File: config.mk
export PLATFORM = ihp-sg13g2
export DESIGN_NAME = spi_wb_bridge
export DESIGN_NICKNAME = d
export VERILOG_FILES = /design/src/rtl/spi_wb_bridge.sv
export SDC_FILE = /design/constraint.sdc
export NUM_CORES = 1
export LEC_CHECK = 0
export CAP_MARGIN = 20
export CORE_MARGIN = 20
export CORE_UTILIZATION = 60
export CTS_CLUSTER_SIZE = 4
export DETAILED_ROUTE_END_ITERATION = 8
export DONT_BUFFER_PORTS = 1
export PLACE_DENSITY_LB_ADDON = 0.05
export REMOVE_ABC_BUFFERS = 1
export SKIP_CTS_REPAIR_TIMING = 1
export SYNTH_ARGS = -nofsm -noshare
export SYNTH_HDL_FRONTEND = slang
export SYNTH_SLANG_ARGS = --single-unit
File: constraint.sdc
create_clock -name clk -period 2.9 [get_ports clk]
set_input_delay 0.29 -clock clk [delete_from_list [all_inputs] [get_ports clk]]
set_output_delay 0.29 -clock clk [all_outputs]
set_load 0.01 [all_outputs]
File: src/rtl/spi_wb_bridge.sv
// SPI slave (mode 0, MSB first) to 8-bit Wishbone master bridge.
// One chip-select frame carries a single-byte write (cmd, addr, data)
// or read (cmd, addr, dummy, data-out). SPI pins are oversampled in clk.
module spi_wb_bridge #(
   parameter int         TIMEOUT      = 32,
   parameter logic [7:0] TIMEOUT_DATA = 8'hFF
) (
   input  logic       clk,
   input  logic       rst_n,
   input  logic       spi_sclk,
   input  logic       spi_cs_n,
   input  logic       spi_mosi,
   output logic       spi_miso,
   output logic [7:0] wb_adr_o,
   output logic [7:0] wb_dat_o,
   input  logic [7:0] wb_dat_i,
   output logic       wb_cyc_o,
   output logic       wb_stb_o,
   output logic       wb_we_o,
   input  logic       wb_ack_i,
   output logic       busy_o,
   output logic       timeout_o
);

   typedef enum logic [2:0] {IDLE, CMD, ADDR, DATA, WAIT_RD, DONE} state_t;

   localparam logic [5:0] TMO_LAST = 6'(TIMEOUT - 1);

   state_t     state, state_next;
   logic [2:0] sclk_sync;
   logic [2:0] cs_sync;
   logic [1:0] mosi_sync;
   logic [2:0] bit_cnt;
   logic [1:0] byte_idx;
   logic [7:0] rx_shift;
   logic [7:0] rx_byte;
   logic [7:0] tx_shift;
   logic [7:0] adr_lat;
   logic       we_lat;
   logic       rd_pend;
   logic [5:0] tmo_cnt;
   logic       sclk_rise, sclk_fall, cs_high, cs_fall, byte_done;
   logic       latch_we, latch_adr, latch_dat, req;
   logic       tmo_hit, rd_done, miso_en;
   logic [7:0] rd_value;

   assign sclk_rise = sclk_sync[1] & ~sclk_sync[2];
   assign sclk_fall = ~sclk_sync[1] & sclk_sync[2];
   assign cs_high   = cs_sync[1];
   assign cs_fall   = cs_sync[2] & ~cs_sync[1];
   assign rx_byte   = {rx_shift[6:0], mosi_sync[1]};
   assign byte_done = sclk_rise && !cs_high && (bit_cnt == 3'd7);
   assign tmo_hit   = wb_cyc_o && !wb_ack_i && (tmo_cnt == TMO_LAST);
   assign rd_done   = wb_cyc_o && !wb_we_o && (wb_ack_i || tmo_hit);
   assign rd_value  = wb_ack_i ? wb_dat_i : TIMEOUT_DATA;
   assign miso_en   = (state == DONE) && !we_lat && (byte_idx == 2'd3);
   assign wb_stb_o  = wb_cyc_o;
   assign busy_o    = wb_cyc_o;

   // Two-flop synchronisers plus one delay stage for edge detection; cs idles high
   always_ff @(posedge clk or negedge rst_n) begin
      if (!rst_n) begin
         sclk_sync <= 3'b000;
         cs_sync   <= 3'b111;
         mosi_sync <= 2'b00;
      end else begin
         sclk_sync <= {sclk_sync[1:0], spi_sclk};
         cs_sync   <= {cs_sync[1:0], spi_cs_n};
         mosi_sync <= {mosi_sync[0], spi_mosi};
      end
   end

   // Receive shifter with bit counter and saturating byte index, cleared while deselected
   always_ff @(posedge clk or negedge rst_n) begin
      if (!rst_n) begin
         bit_cnt  <= 3'd0;
         byte_idx <= 2'd0;
         rx_shift <= 8'd0;
      end else if (cs_high) begin
         bit_cnt  <= 3'd0;
         byte_idx <= 2'd0;
      end else if (sclk_rise) begin
         rx_shift <= rx_byte;
         bit_cnt  <= bit_cnt + 3'd1;
         if (bit_cnt == 3'd7 && byte_idx != 2'd3)
            byte_idx <= byte_idx + 2'd1;
      end
   end

   // Frame state register
   always_ff @(posedge clk or negedge rst_n) begin
      if (!rst_n)
         state <= IDLE;
      else
         state <= state_next;
   end

   // Frame sequencing; deselect always returns to IDLE
   always_comb begin
      state_next = state;
      if (cs_high)
         state_next = IDLE;
      else begin
         case (state)
            IDLE:    if (cs_fall)   state_next = CMD;
            CMD:     if (byte_done) state_next = ADDR;
            ADDR:    if (byte_done) state_next = we_lat ? DATA : WAIT_RD;
            DATA:    if (byte_done) state_next = DONE;
            WAIT_RD: if (byte_done) state_next = DONE;
            default: state_next = state;
         endcase
      end
   end

   // Latch strobes and bus request, issued in the clk a byte completes
   always_comb begin
      latch_we  = 1'b0;
      latch_adr = 1'b0;
      latch_dat = 1'b0;
      req       = 1'b0;
      if (byte_done) begin
         case (state)
            CMD:  latch_we = 1'b1;
            ADDR: begin
               latch_adr = 1'b1;
               req       = !we_lat;
            end
            DATA: begin
               latch_dat = 1'b1;
               req       = 1'b1;
            end
            default: ;
         endcase
      end
   end

   // Command direction and address held for the rest of the frame
   always_ff @(posedge clk or negedge rst_n) begin
      if (!rst_n) begin
         we_lat  <= 1'b0;
         adr_lat <= 8'd0;
      end else begin
         if (latch_we)  we_lat  <= rx_byte[7];
         if (latch_adr) adr_lat <= rx_byte;
      end
   end

   // Single-slot Wishbone engine with ack-or-timeout termination; ack beats timeout
   always_ff @(posedge clk or negedge rst_n) begin
      if (!rst_n) begin
         wb_cyc_o  <= 1'b0;
         wb_adr_o  <= 8'd0;
         wb_dat_o  <= 8'd0;
         wb_we_o   <= 1'b0;
         tmo_cnt   <= 6'd0;
         timeout_o <= 1'b0;
      end else begin
         timeout_o <= 1'b0;
         if (wb_cyc_o) begin
            if (wb_ack_i)
               wb_cyc_o <= 1'b0;
            else if (tmo_hit) begin
               wb_cyc_o  <= 1'b0;
               timeout_o <= 1'b1;
            end else
               tmo_cnt <= tmo_cnt + 6'd1;
         end else if (req) begin
            wb_cyc_o <= 1'b1;
            tmo_cnt  <= 6'd0;
            wb_we_o  <= we_lat;
            wb_adr_o <= latch_adr ? rx_byte : adr_lat;
            if (latch_dat) wb_dat_o <= rx_byte;
         end
      end
   end

   // Read data capture into the transmit shifter and MISO drive on falling edges
   always_ff @(posedge clk or negedge rst_n) begin
      if (!rst_n) begin
         tx_shift <= 8'd0;
         spi_miso <= 1'b0;
         rd_pend  <= 1'b0;
      end else if (cs_high) begin
         tx_shift <= 8'd0;
         spi_miso <= 1'b0;
         rd_pend  <= 1'b0;
      end else begin
         if (req && !we_lat)
            rd_pend <= 1'b1;
         if (rd_done && rd_pend) begin
            tx_shift <= rd_value;
            rd_pend  <= 1'b0;
         end else if (sclk_fall && miso_en) begin
            spi_miso <= tx_shift[7];
            tx_shift <= {tx_shift[6:0], 1'b0};
         end
      end
   end

endmodule

# Word level (Yosys, flattened, before mapping)
# Index checks and enable logic that the tools add are counted.
# classes
muxes,42
n_bitwise,7
add_sub_neg,3
eq_ne,16
n_reduce_logical,33
# op_table
operator,n
$mux 8,5
$mux 3,8
$mux 6,4
$mux 1,20
$logic_and 1x1->1,12
$pmux 3 s4,1
$eq 3x3->1 const B,3
$ne 3x3->1 const B,3
$ne 2x2->1 const B,4
$reduce_and 2->1,4
$reduce_bool 2->1,4
$add 6x1->6 const B,1
$eq 3x2->1 const B,2
$eq 6x5->1 const B,1
$mux 2,3
$reduce_and 3->1,2
$reduce_bool 3->1,2
$reduce_and 5->1,1
$reduce_bool 5->1,1
$logic_not 1->1,4
$not 1->1,4
$add 3x1->3 const B,1
$and 1x1->1,3
$eq 3x1->1 const B,1
7 further kinds,7
# word_totals
wordCells,119
regBits,67

# Longest topological paths before layout
# Gate-level depths: netlist (run 1).
# logic_depth
word_depth,9
mapped_depth,8
ltp_nobuf,5

# Worst setup path before layout (run 1)
# No wires, ideal clock.
# synth_path
path_type,register to register
start,reg sclk_sync[1]
end,reg wb_adr_o[1]
n_path_buf,2
synth_period_minus_slack_ns,1.186
setup_time_ns,0.138
path_stages_with_launch,8
t_arrival_ns,1.048
setup_slack_ns,1.714
cell_sequence,dfrbpq_1 -> nand3b_1 -> or4_1 -> buf_4 -> nor3_2 -> buf_8 -> nor2_1 -> a221oi_1
# synth_via
elab_chain_cells,5
word_cells_on_any_way,7
classes_between,mux: 3; bitwise: 1; reduce/logical: 3
# synth_rtl
item,line_no,source
"start, declared",30,logic [2:0] sclk_sync;
"start signal, assigned",67,"sclk_sync <= {sclk_sync[1:0], spi_sclk};"
$and 1x1->1 *,47,assign sclk_rise = sclk_sync[1] & ~sclk_sync[2];
$logic_and 1x1->1 * (2 in a row),52,assign byte_done = sclk_rise && !cs_high && (bit_cnt == 3'd7);
$mux 1,121,if (byte_done) begin
$mux 8 / $reduce_and 2->1 (equally long branches),--,
"end signal, assigned",171,wb_adr_o <= latch_adr ? rx_byte : adr_lat;
"end, declared",14,"output logic [7:0] wb_adr_o,"
# Mark *: on every way between the ends. The rest lies on a longest branch, timed or not.
# A chain may end at the register's enable or synchronous reset.

# Worst setup path after layout (run 1)
# layout_path
start,reg sclk_sync[2]
end,reg wb_adr_o[0]
# layout_via
elab_chain_cells,6
word_cells_on_any_way,8
classes_between,mux: 3; bitwise: 2; reduce/logical: 3
# layout_rtl
item,line_no
$not 1->1 *,47
$and 1x1->1 *,47
$logic_and 1x1->1 * (2 in a row),52
$mux 1,121
$mux 8 / $reduce_and 2->1 (equally long branches),--
# Marked as above.

==> results of run 1 <==
-- cells by family (layout without fill, tap and decap cells) --
family                 count (synthesis)  count (layout)  share of synthesized area, %
AO/OA/AOI/OAI                         69              69                         13.14
XOR/XNOR                               4               4                         1.076
buffers and inverters                 49              77                         6.086
flip-flops                            67              67                         60.83
multiplexers                          11              11                         3.699
AND/OR/NAND/NOR                       94              94                         15.17
-- sequential cells by signal, indices dropped and copies added, names as in the netlist --
signal,count
adr_lat,8
tx_shift,8
wb_adr_o,8
wb_dat_o,8
rx_shift,7
tmo_cnt,6
bit_cnt,3
cs_sync,3
sclk_sync,3
state,3
byte_idx,2
mosi_sync,2
busy_o,1
rd_pend,1
spi_miso,1
timeout_o,1
wb_we_o,1
we_lat,1
-- cell usage in the layout, fill, tap and decap left out, drive strengths merged --
cell	instances
a21oi	16
nor2	22
nand2b	10
and3	1
mux2	11
nand2	26
and2	5
xnor2	3
nor2b	10
a21o	5
dlygate4sd3	3
nand3	4
o21ai	33
dfrbpq	67
nand3b	1
buf	26
or2	4
xor2	1
a22oi	6
nor3	7
inv	48
or4	1
a221oi	9
nand4	3
-- worst max-delay path: cells and delay by family (launching register included) --
family / cells / cell delay, ps
AND/OR/NAND/NOR: 4 / 830
flip-flops: 1 / 190
AO/OA/AOI/OAI: 1 / 100
buffers and inverters: 1 / 220
-- layer usage --
metal / share of wire [%] / vias up / global-route usage (%) / wire length [um]
Metal5: 0 / - / 0 / 0
Metal4: 0.88 / 0 / 0 / 72
Metal2: 53 / 902 / 17.31 / 4344
Metal1: - / 1087 / - / -
Metal3: 46 / 24 / 10.57 / 3741
-- cells in the mapped netlist, types with 2 or more instances --
library cell	number	area share (%)
nor3_1	4	0.67
a21o_1	5	1.2
buf_4	2	0.54
nand2b_1	10	1.7
a221oi_1	9	2.4
nor2_1	20	2.7
a22oi_1	6	1.2
or2_1	3	0.50
nor2_2	2	0.40
nor3_2	3	0.91
a21oi_1	15	2.5
nand3_1	4	0.67
buf_2	3	0.50
nand4_1	3	0.61
xnor2_1	3	0.81
buf_1	8	1.1
inv_1	35	3.5
o21ai_1	33	5.5
nand2_1	25	3.4
and2_1	5	0.84
mux2_1	11	3.7
nor2b_1	10	1.7
dfrbpq_1	67	61
-- metrics by stage --
stage	total power (uW)	std cells	cell area [sq um]	util, %	worst slack [ps]
2_1_floorplan	1340	280	5258	-	1578
3_3_place_gp	1353	289	5323	62.06	1496
3_5_place_dp	1354	289	5323	62.06	1412
4_1_cts	2038	319	5786	67.45	1397
5_1_grt	2090	322	5835	68.02	1238
6_report	2031	322	5835	68.02	1429
-- area by class of cell --
cell class	instances	area, sq um	area share, %
repair buffers	12	114.3	1.959
inverters	35	190.5	3.265
clock inverters	13	70.76	1.213
multi-input cells	178	1785	30.60
clock buffers	17	391.9	6.716
flip-flops and latches	67	3282	56.25
-- power by group --
part           internal [uW]  switching [uW]
clock network            429             257
logic                   18.2            26.0
registers               1280            16.6
total                   1730             300
-- worst paths after layout --
check                             start           end  cells past startpoint
max in group asynchronous         rst_n       rd_pend                      0
hold / removal                    rst_n  mosi_sync[0]                      0
min in group clk               wb_ack_i   tx_shift[0]                      3
setup / recovery           sclk_sync[2]   wb_adr_o[0]                      6
hold reg to reg              cs_sync[0]    cs_sync[1]                      0
setup reg to reg           sclk_sync[2]   wb_adr_o[0]                      6
==> key figures, run 1 <==
Status
  • Status: finished with violations
  • Failing checks: max-fanout violations

Floorplanning
  • # IOs: 36
  • Tap Count: 0
  • # rows: 24
  • Die area: 0.01818 sq mm
  • Core box area: 0.008578 sq mm
  • Starting Density: 62.90%
  • Die W: 134.8 um
  • Die Height: 134.8 um

STA
  • Setup-failing EPs final: 0
  • Fmax: 679.7 MHz
  • Worst Skew: 8.048 ps
  • Final hold slack: 51.68 ps
  • Tcrit/Tclk final: 50.73%
  • RSZ-0062 raised after global routing: false
  • Final TNS setup: 0 ps
  • Slew @ Worst Pin: 429.7 ps
  • Crit path time final: 1471 ps
  • Hold Vio Cnt, Final: 0
  • Fin. max-slew vios: 0
  • Max-fanout violation count: 1
  • Rel. slew slack: 82.86%

Setup path
  • CP max-delay cell: or4_1
  • Critical path class: reg2reg
  • CP arrival: 1670 ps
  • CP max stage delay: 340 ps
  • CP Data Required Time: 3090 ps
  • R2r setup slk: 1430 ps
  • Crit end category: flip-flop
  • Startpoint Class: flip-flop
  • Worst-path cell chain: nand3b_1, or4_1, nor3_2, buf_1, nor2_1, a221oi_1
  • CP Max Fanout: 8

Global route
  • Remaining global-route overflow: 0
  • Global-route wire length before repair: 13310 um
  • Overall routing resource usage: 6.764%
  • Vias in the first global route: 2106
  • Largest net degree at the start of global routing: 68
  • Initial antenna violation count: 0

Clock tree
  • H-tree levels: 4
  • TritonCTS Buffers: 17
  • Root Buffer: buf_4
  • CTS tree: built
  • CTS Sinks: 67
  • Insertion delay to the later sink of the worst-skew pair: 340 ps
  • Clock Path Buffers: 2
  • Worst-path clk slew: 30 ps

Logic synthesis
  • Synthesized area per cell: 18.35 sq um
  • Synth Register Bits: 67
  • Synth warn: 1
  • Sequential share of the synthesized area: 60.83%
  • Main synth FF type: dfrbpq_1
  • Cell area after synthesis: 0.005396 sq mm
  • Synth cell types: 31
  • Syn Inst Count: 294

Detailed routing
  • Vias per inst: 6.252
  • WL final: 8158 um
  • Antenna viol nets, final: 0
  • First-pass DRT Iterations: 4
  • Drt wl/cell: 25.34 um
  • Remaining DRCs: 0
  • DR vias: 2013
  • DRT iter0 DRCs: 88

Pwr
  • P per Cell Area: 348.1 mW/mm^2
  • Leak: 0.2062 uW
  • Peak VDD IR: 0.003311 V

Final layout
  • Syn-to-layout area delta: 8.137%
  • ANT cells: 0
  • Proportion of layout cells with a drive suffix above 1: 7.764%
  • Filler cell count: 388
  • Nets: 325

Flow run
  • MaxCap Viol Count: 0

Placement
  • IO buf count: 0
  • Post-DP HPWL: 5756 um
  • RePlAce Congestion: 0.4861

Min path
  • Worst hold-check path type: in2async
No activity file was read; power rests on OpenSTA's default activity.
==> run 2, diff against run 1 <==
- clock period: 2.9 -> 1.4 ns (I/O delays scaled with it)
==> run 2 against run 1 <==
Effect of this change: the run still ends with max-fanout violations unresolved; wire length up 0.70%; sequential cell count is the same; sequential share of layout area decreased by 1.3 points; largest power group unchanged; die area did not move; utilization is 1.6 points higher; hold slack worse by 39 ps; critical path type unchanged.
==> key figures, run 2 (synthesis results as in run 1) <==
Setup path
  • CP arrival: 1480 ps (-190 ps)
  • Crit end category: flip-flop
  • CP Max Fanout: 7 (-1)
  • Startpoint Class: flip-flop
  • Critical path class: reg2reg
  • CP Data Required Time: 1610 ps (-1480 ps)

Global route
  • Metal2 Use GR: 16.10% (-1.2 points)
  • Gr busiest metal: Metal2
  • Largest net degree at the start of global routing: 68 (unchanged)
  • Metal4 GRT Util: 0.02635% (+0.026 points)
  • Global-route wire length before repair: 13040 um (-2.0%)
  • Overall routing resource usage: 6.542% (-0.22 points)
  • Initial antenna violation count: 0 (unchanged)
  • Remaining global-route overflow: 0 (unchanged)
  • Vias in the first global route: 2138 (+1.5%)
  • Metal3 Use GR: 10.69% (+0.12 points)

STA
  • Tcrit/Tclk final: 90.67% (+40 points)
  • Rel. slew slack: 88.30% (+5.4 points)
  • Final TNS setup: 0 ps (unchanged)
  • Final hold slack: 12.91 ps (-38.77 ps)
  • Worst Skew: 5.246 ps (-2.802 ps)
  • RSZ-0062 raised after global routing: false
  • Fmax: 787.8 MHz (+16%)
  • Slew @ Worst Pin: 293.3 ps (-136.4 ps)
  • Max-fanout violation count: 2 (+1)
  • Crit path time final: 1269 ps (-201.9 ps)
  • Fin. max-slew vios: 0 (unchanged)
  • Hold Vio Cnt, Final: 0 (unchanged)
  • Setup-failing EPs final: 0 (unchanged)

Final layout
  • ANT cells: 0 (unchanged)
  • Filler cell count: 392 (+1.0%)
  • Nets: 336 (+3.4%)
  • Syn-to-layout area delta: 10.73%
  • Proportion of layout cells with a drive suffix above 1: 8.408% (+0.64 points)
  • Finished Cell Area: 0.005975 sq mm (+2.4%)
  • Commonest non-fill, non-tap cell in the layout: dfrbpq_1
  • Commonest non-fill, non-tap cells in the layout: 67 x dfrbpq_1, 48 x inv_1, 33 x o21ai_1, 25 x nand2_1, 20 x nor2_1

Detailed routing
  • Drt wl/cell: 24.67 um (-2.6%)
  • DR vias: 2061 (+2.4%)
  • WL final: 8215 um (+0.70%)
  • Remaining DRCs: 0 (unchanged)
  • Antenna viol nets, final: 0 (unchanged)
  • DRT iter0 DRCs: 106 (+20%)
  • Metal3 wire len: 3902 um (+4.3%)
  • Metal4 Routed Length: 45 um (-38%)
  • First-pass DRT Iterations: 4 (unchanged)
  • DRT Metal2 WL: 4267 um (-1.8%)
  • Vias per inst: 6.189 (-1.0%)

Flow run
  • MaxCap Viol Count: 0 (unchanged)

Status
  • Status: finished with violations
  • Failing checks: max-fanout violations

Floorplanning
  • Starting Density: 62.90% (unchanged)
  • Die Height: 134.8 um (unchanged)
  • Die W: 134.8 um (unchanged)
  • Tap Count: 0 (unchanged)
  • # rows: 24 (unchanged)
  • Die area: 0.01818 sq mm (unchanged)
  • Core box area: 0.008578 sq mm (unchanged)
  • # IOs: 36 (unchanged)

Pwr
  • Part of the power in registers: 63.4% (-0.6 points)
  • Net Sw Frac: 15.35% (+0.58 points)
  • Clock power share: 33.6% (-0.2 points)
  • Switching power of the nets: 651.5 uW (+120%)
  • Leak: 0.1984 uW (-3.8%)
  • Peak VDD IR: 0.005424 V (+64%)
  • Combinational Power Share: 3.0% (+0.8 points)
  • P_int: 3593 uW (+110%)
  • P per Cell Area: 710.4 mW/mm^2 (+100%)

Placement
  • RePlAce Congestion: 0.4864 (about the same)
  • Post-Place Cell Area: 0.005385 sq mm (+1.2%)
  • IO buf count: 0 (unchanged)
  • Post-DP HPWL: 5559 um (-3.4%)

Clock tree
  • TritonCTS Buffers: 17 (unchanged)
  • CTS tree: built
  • Clock Path Buffers: 2 (unchanged)
  • Insertion delay to the later sink of the worst-skew pair: 330 ps (about the same)
  • Root Buffer: buf_4
  • CTS Sinks: 67 (unchanged)
  • Worst-path clk slew: 30 ps (about the same)
  • H-tree levels: 4 (unchanged)

Min path
  • Worst hold-check path type: in2reg
[run 2: per-layer routing]
layer | share of wire (%) | vias up
Metal2 | 52 | 958
Metal3 | 47 | 7
Metal1 | - | 1096
Metal5 | 0 | -
Metal4 | 0.55 | 0
[run 2: path summary, 6_finish.rpt]
check                                  start            to  slack, ps  cells past startpoint
worst max register to register      state[2]    tmo_cnt[2]        130                      6
worst min-delay path             wb_dat_i[0]   tx_shift[0]         10                      3
worst min register to register  mosi_sync[0]  mosi_sync[1]        190                      0
min in group asynchronous              rst_n  mosi_sync[0]         70                      1
worst max-delay path                state[2]    tmo_cnt[2]        130                      6
max in group asynchronous              rst_n   tx_shift[7]       1290                      1
[run 2: worst max-delay path: stages (launching register included)]
cell and delay (ps):
dfrbpq_1 220, nand2b_1 120, or4_1 300, nor3_2 120, buf_1 150, a21oi_1 100
a21o_1 150
[run 2: layout make-up]
| cell class | instances | area [sq um] | area share, % |
|---|---|---|---|
| clock inverters | 13 | 70.76 | 1.184 |
| inverters | 35 | 190.5 | 3.189 |
| multi-input cells | 178 | 1785 | 29.88 |
| flip-flops and latches | 67 | 3282 | 54.93 |
| clock buffers | 17 | 391.9 | 6.559 |
| repair buffers | 23 | 254.0 | 4.251 |
[run 2: metrics by stage]
step                      setup WS [ps]  util, %  instances  total power, uW
final                             130.6    69.65        333             4245
after CTS                         117.9    68.17        327             4230
after global routing              14.43    69.65        333             4367
after detailed placement          135.3    62.78        297             2805
after floorplan                   77.63        -        280             2776
after global placement            173.7    62.78        297             2803
[run 2: power groups by stage]
stage | Combinational, uW | Clock [uW] | Sequential [uW]
floorplan | 64.7 | 0 | 2710
detailed placement | 86.8 | 0 | 2720
CTS | 88.2 | 1450 | 2690
global placement | 86.2 | 0 | 2720
finish | 126 | 1430 | 2690
global route | 142 | 1530 | 2700
==> run 3, diff against run 2 <==
- ABC_AREA: default -> 1
==> run 3 against run 2 <==
Effect of this change: the run ends with negative hold slack, max-fanout violations unresolved; combinational power is 120% higher; sequential cell count stayed put; clock-buffer cell count stayed put; die area is 2.2% lower; sequential power is 3% higher; maximum frequency hardly changed; clock power hardly changed; total power is 5.5% higher; non-clock buffer count stayed put; wire length is 4.0% lower; synthesized cell count is 0.34% higher; critical path type unchanged; largest power group unchanged.
==> key figures, run 3 <==
Final layout
  • Filler cell count: 352 (-10%)
  • Commonest non-fill, non-tap cells in the layout: 67 x dfrbpq_1, 56 x nand2_1, 47 x inv_1, 40 x o21ai_1
  • Area of the multi-input gates: 0.001671 sq mm (-6.4%)
  • ANT cells: 0 (unchanged)
  • Nets: 342 (+1.8%)
  • Post-layout util: 72.48% (+2.8 points)
  • Proportion of layout cells with a drive suffix above 1: 9.145% (+0.74 points)
  • Storage cell area: 0.003282 sq mm (unchanged)
  • Commonest non-fill, non-tap cell in the layout: dfrbpq_1
  • Syn-to-layout area delta: 12.21%
  • Non-Filler Instances: 339 (+1.8%)

Detailed routing
  • Drt wl/cell: 23.27 um (-5.7%)
  • WL final: 7888 um (-4.0%)
  • Remaining DRCs: 0 (unchanged)
  • Vias per inst: 6.174 (-0.24%)
  • Antenna viol nets, final: 0 (unchanged)
  • DRT iter0 DRCs: 111 (+4.7%)
  • First-pass DRT Iterations: 4 (unchanged)
  • DR vias: 2093 (+1.6%)

Pwr
  • Part of the power in registers: 62.1% (-1.3 points)
  • P_int: 3716 uW (+3.4%)
  • Total Power: 4479 uW (+5.5%)
  • P per Cell Area: 763.3 mW/mm^2 (+7.4%)
  • Clock power share: 31.6% (-2.0 points)
  • Leak: 0.1771 uW (-11%)
  • Net Sw Frac: 17.03% (+1.7 points)
  • Switching power of the nets: 762.6 uW (+17%)
  • Combinational Power Share: 6.3% (+3.3 points)
  • Peak VDD IR: 0.004719 V (-13%)

Setup path
  • Number of buffer and inverter stages on the critical path: 1 (unchanged)
  • CP max-delay cell: buf_1
  • CP max stage delay: 200 ps (-100 ps)
  • Startpoint Class: flip-flop
  • Worst-path cell chain: nor2b_2, nand2_2, nor2_2, nand3_1, buf_1, mux2_1
  • CP Data Required Time: 1610 ps (about the same)
  • Critical path class: reg2reg
  • Crit end category: flip-flop
  • R2r setup slk: 130 ps (about the same)
  • Cell family with most CP delay: simple AND/OR/NAND/NOR gates
  • CP arrival: 1480 ps (about the same)
  • CP Max Fanout: 8 (+1)

Global route
  • Vias in the first global route: 2140 (+0.094%)
  • Remaining global-route overflow: 0 (unchanged)
  • Overall routing resource usage: 6.406% (-0.14 points)
  • Metal3 Use GR: 10.59% (-0.10 points)
  • Gr busiest metal: Metal2
  • Metal2 Use GR: 15.60% (-0.50 points)
  • Global-route wire length before repair: 12600 um (-3.4%)
  • Metal4 GRT Util: 0.05350% (+0.027 points)
  • Largest net degree at the start of global routing: 68 (unchanged)
  • Initial antenna violation count: 0 (unchanged)

Floorplanning
  • Die area: 0.01778 sq mm (-2.2%)
  • Tap Count: 0 (unchanged)
  • Die Height: 133.4 um (-1.1%)
  • Starting Density: 64.59% (+1.7 points)
  • # IOs: 36 (unchanged)
  • Die W: 133.4 um (-1.1%)
  • # rows: 23 (-4.2%)
  • Core box area: 0.008096 sq mm (-5.6%)

STA
  • RSZ-0062 raised after global routing: false
  • Slew @ Worst Pin: 265.2 ps (-28.07 ps)
  • Crit path time final: 1270 ps (+0.5720 ps)
  • Fmax: 787.4 MHz (about the same)
  • Setup-failing EPs final: 0 (unchanged)
  • Max-fanout violation count: 2 (unchanged)
  • Rel. slew slack: 89.42% (+1.1 points)
  • Hold Vio Cnt, Final: 1 (+1)
  • Fin. max-slew vios: 0 (unchanged)
  • Worst Skew: 4.638 ps (-0.6083 ps)
  • Tcrit/Tclk final: 90.71% (about the same)
  • Final hold slack: -7.371 ps (-20.28 ps)

Logic synthesis
  • Synthesized area per cell: 17.73 sq um (-3.4%)
  • Synth warn: 1 (unchanged)
  • Compound-Gate Fraction of Synth Area: 10.27% (-2.9 points)
  • Combinational family with the most area after synthesis: simple AND/OR/NAND/NOR gates
  • Main synth FF type: dfrbpq_1
  • Top cells by instance count after synthesis: 67 x dfrbpq_1, 56 x nand2_1, 40 x o21ai_1
  • Mux contribution to synthesized area: 2.776% (-0.92 points)
  • Synth cell types: 25 (-19%)
  • Simple-Gate Fraction of Synth Area: 18.91% (+3.7 points)
  • Syn Inst Count: 295 (+0.34%)
  • Synth top area cells: dfrbpq_1 63%, nand2_1 7.8%, o21ai_1 6.9%, inv_1 3.5%, mux2_1 2.8%
  • Synth Register Bits: 67 (unchanged)
  • Cell area after synthesis: 0.005229 sq mm (-3.1%)
  • Share of the synthesized area in the top cell type: 62.77% (+1.9 points)
  • Xor/xnor cell area share of the yosys netlist: 0% (-1.1 points)
  • Sequential share of the synthesized area: 62.77% (+1.9 points)
  • Synth area leader: dfrbpq_1
  • Most common cell in the netlist: dfrbpq_1

Flow run
  • MaxCap Viol Count: 0 (unchanged)

Placement
  • RePlAce Congestion: 0.5000 (+2.8%)
  • IO buf count: 0 (unchanged)
  • Post-DP HPWL: 5603 um (+0.78%)
  • Cells after DPL: 302 (+1.7%)

Clock tree
  • TritonCTS Buffers: 17 (unchanged)
  • Clock Path Buffers: 2 (unchanged)
  • CTS tree: built
  • H-tree levels: 4 (unchanged)
  • Worst-path clk slew: 30 ps (about the same)
  • Root Buffer: buf_4
  • Insertion delay to the later sink of the worst-skew pair: 330 ps (about the same)
  • CTS Sinks: 67 (unchanged)

Status
  • Status: finished with violations
  • Failing checks: negative hold slack, max-fanout violations

Min path
  • Worst hold-check path type: in2reg
[run 3: cell types whose count changed in the layout (fill, tap and decap cells not counted), sizes merged, moves of 5 or more]
cell,before,now
a221oi,9,1
a22oi,6,1
nand2,26,62
nand3,4,12
nor2,22,17
nor2b,10,2
o21ai,33,40
[run 3: tightest hold or removal path, cell delays in order]
cell      delay, ps
nand2b_1         50
nand2_1          50
a21oi_1          60
[run 3: path summary, 6_finish.rpt]
kind                              start           end  cells after the start
max                        sclk_sync[1]   wb_adr_o[0]                      6
min                            wb_ack_i   tx_shift[5]                      3
max reg2reg                sclk_sync[1]   wb_adr_o[0]                      6
min reg2reg                sclk_sync[0]  sclk_sync[1]                      0
max in group asynchronous         rst_n   wb_dat_o[3]                      1
min in group asynchronous         rst_n    tmo_cnt[5]                      1
[run 3: power by group through the flow]
stage               combinational (uW)  sequential [uW]  clock (uW)
CTS                                239             2780        1440
floorplan                          191             2790           0
global placement                   232             2800           0
finish                             282             2780        1410
detailed placement                 239             2800           0
global route                       314             2790        1520
[run 3: per-stage QoR]
stage / cell area, sq um / setup TNS, ps / setup WS [ps]
finish: 5868 / 0 / 130.1
global route: 5868 / 0 / 3.011
CTS: 5724 / 0 / 134.9
detailed placement: 5262 / 0 / 144.2
global placement: 5262 / 0 / 187.7
floorplan: 5146 / -485.6 / -100.6
[run 3: final cells by class]
type | count | share of cell area (%)
clock inverters | 13 | 1.206
multi-input cells | 184 | 28.48
clock buffers | 17 | 6.679
inverters | 35 | 3.278
flip-flops and latches | 67 | 55.94
repair buffers | 23 | 4.422
[run 3: cell families (layout without fill, tap and decap cells)]
| kind of cell | count (synthesis) | in the layout |
|---|---|---|
| AOI/OAI and AO/OA | 58 | 58 |
| DFF | 67 | 67 |
| buffers and inverters | 44 | 88 |
| muxes | 8 | 8 |
| and+or+nand+nor | 118 | 118 |
[run 3: per-layer routing]
layer   vias to the layer above  wire length [um]
Metal5                        -                 0
Metal4                        0               186
Metal3                       43              3521
Metal2                      950              4180
Metal1                     1100                 -
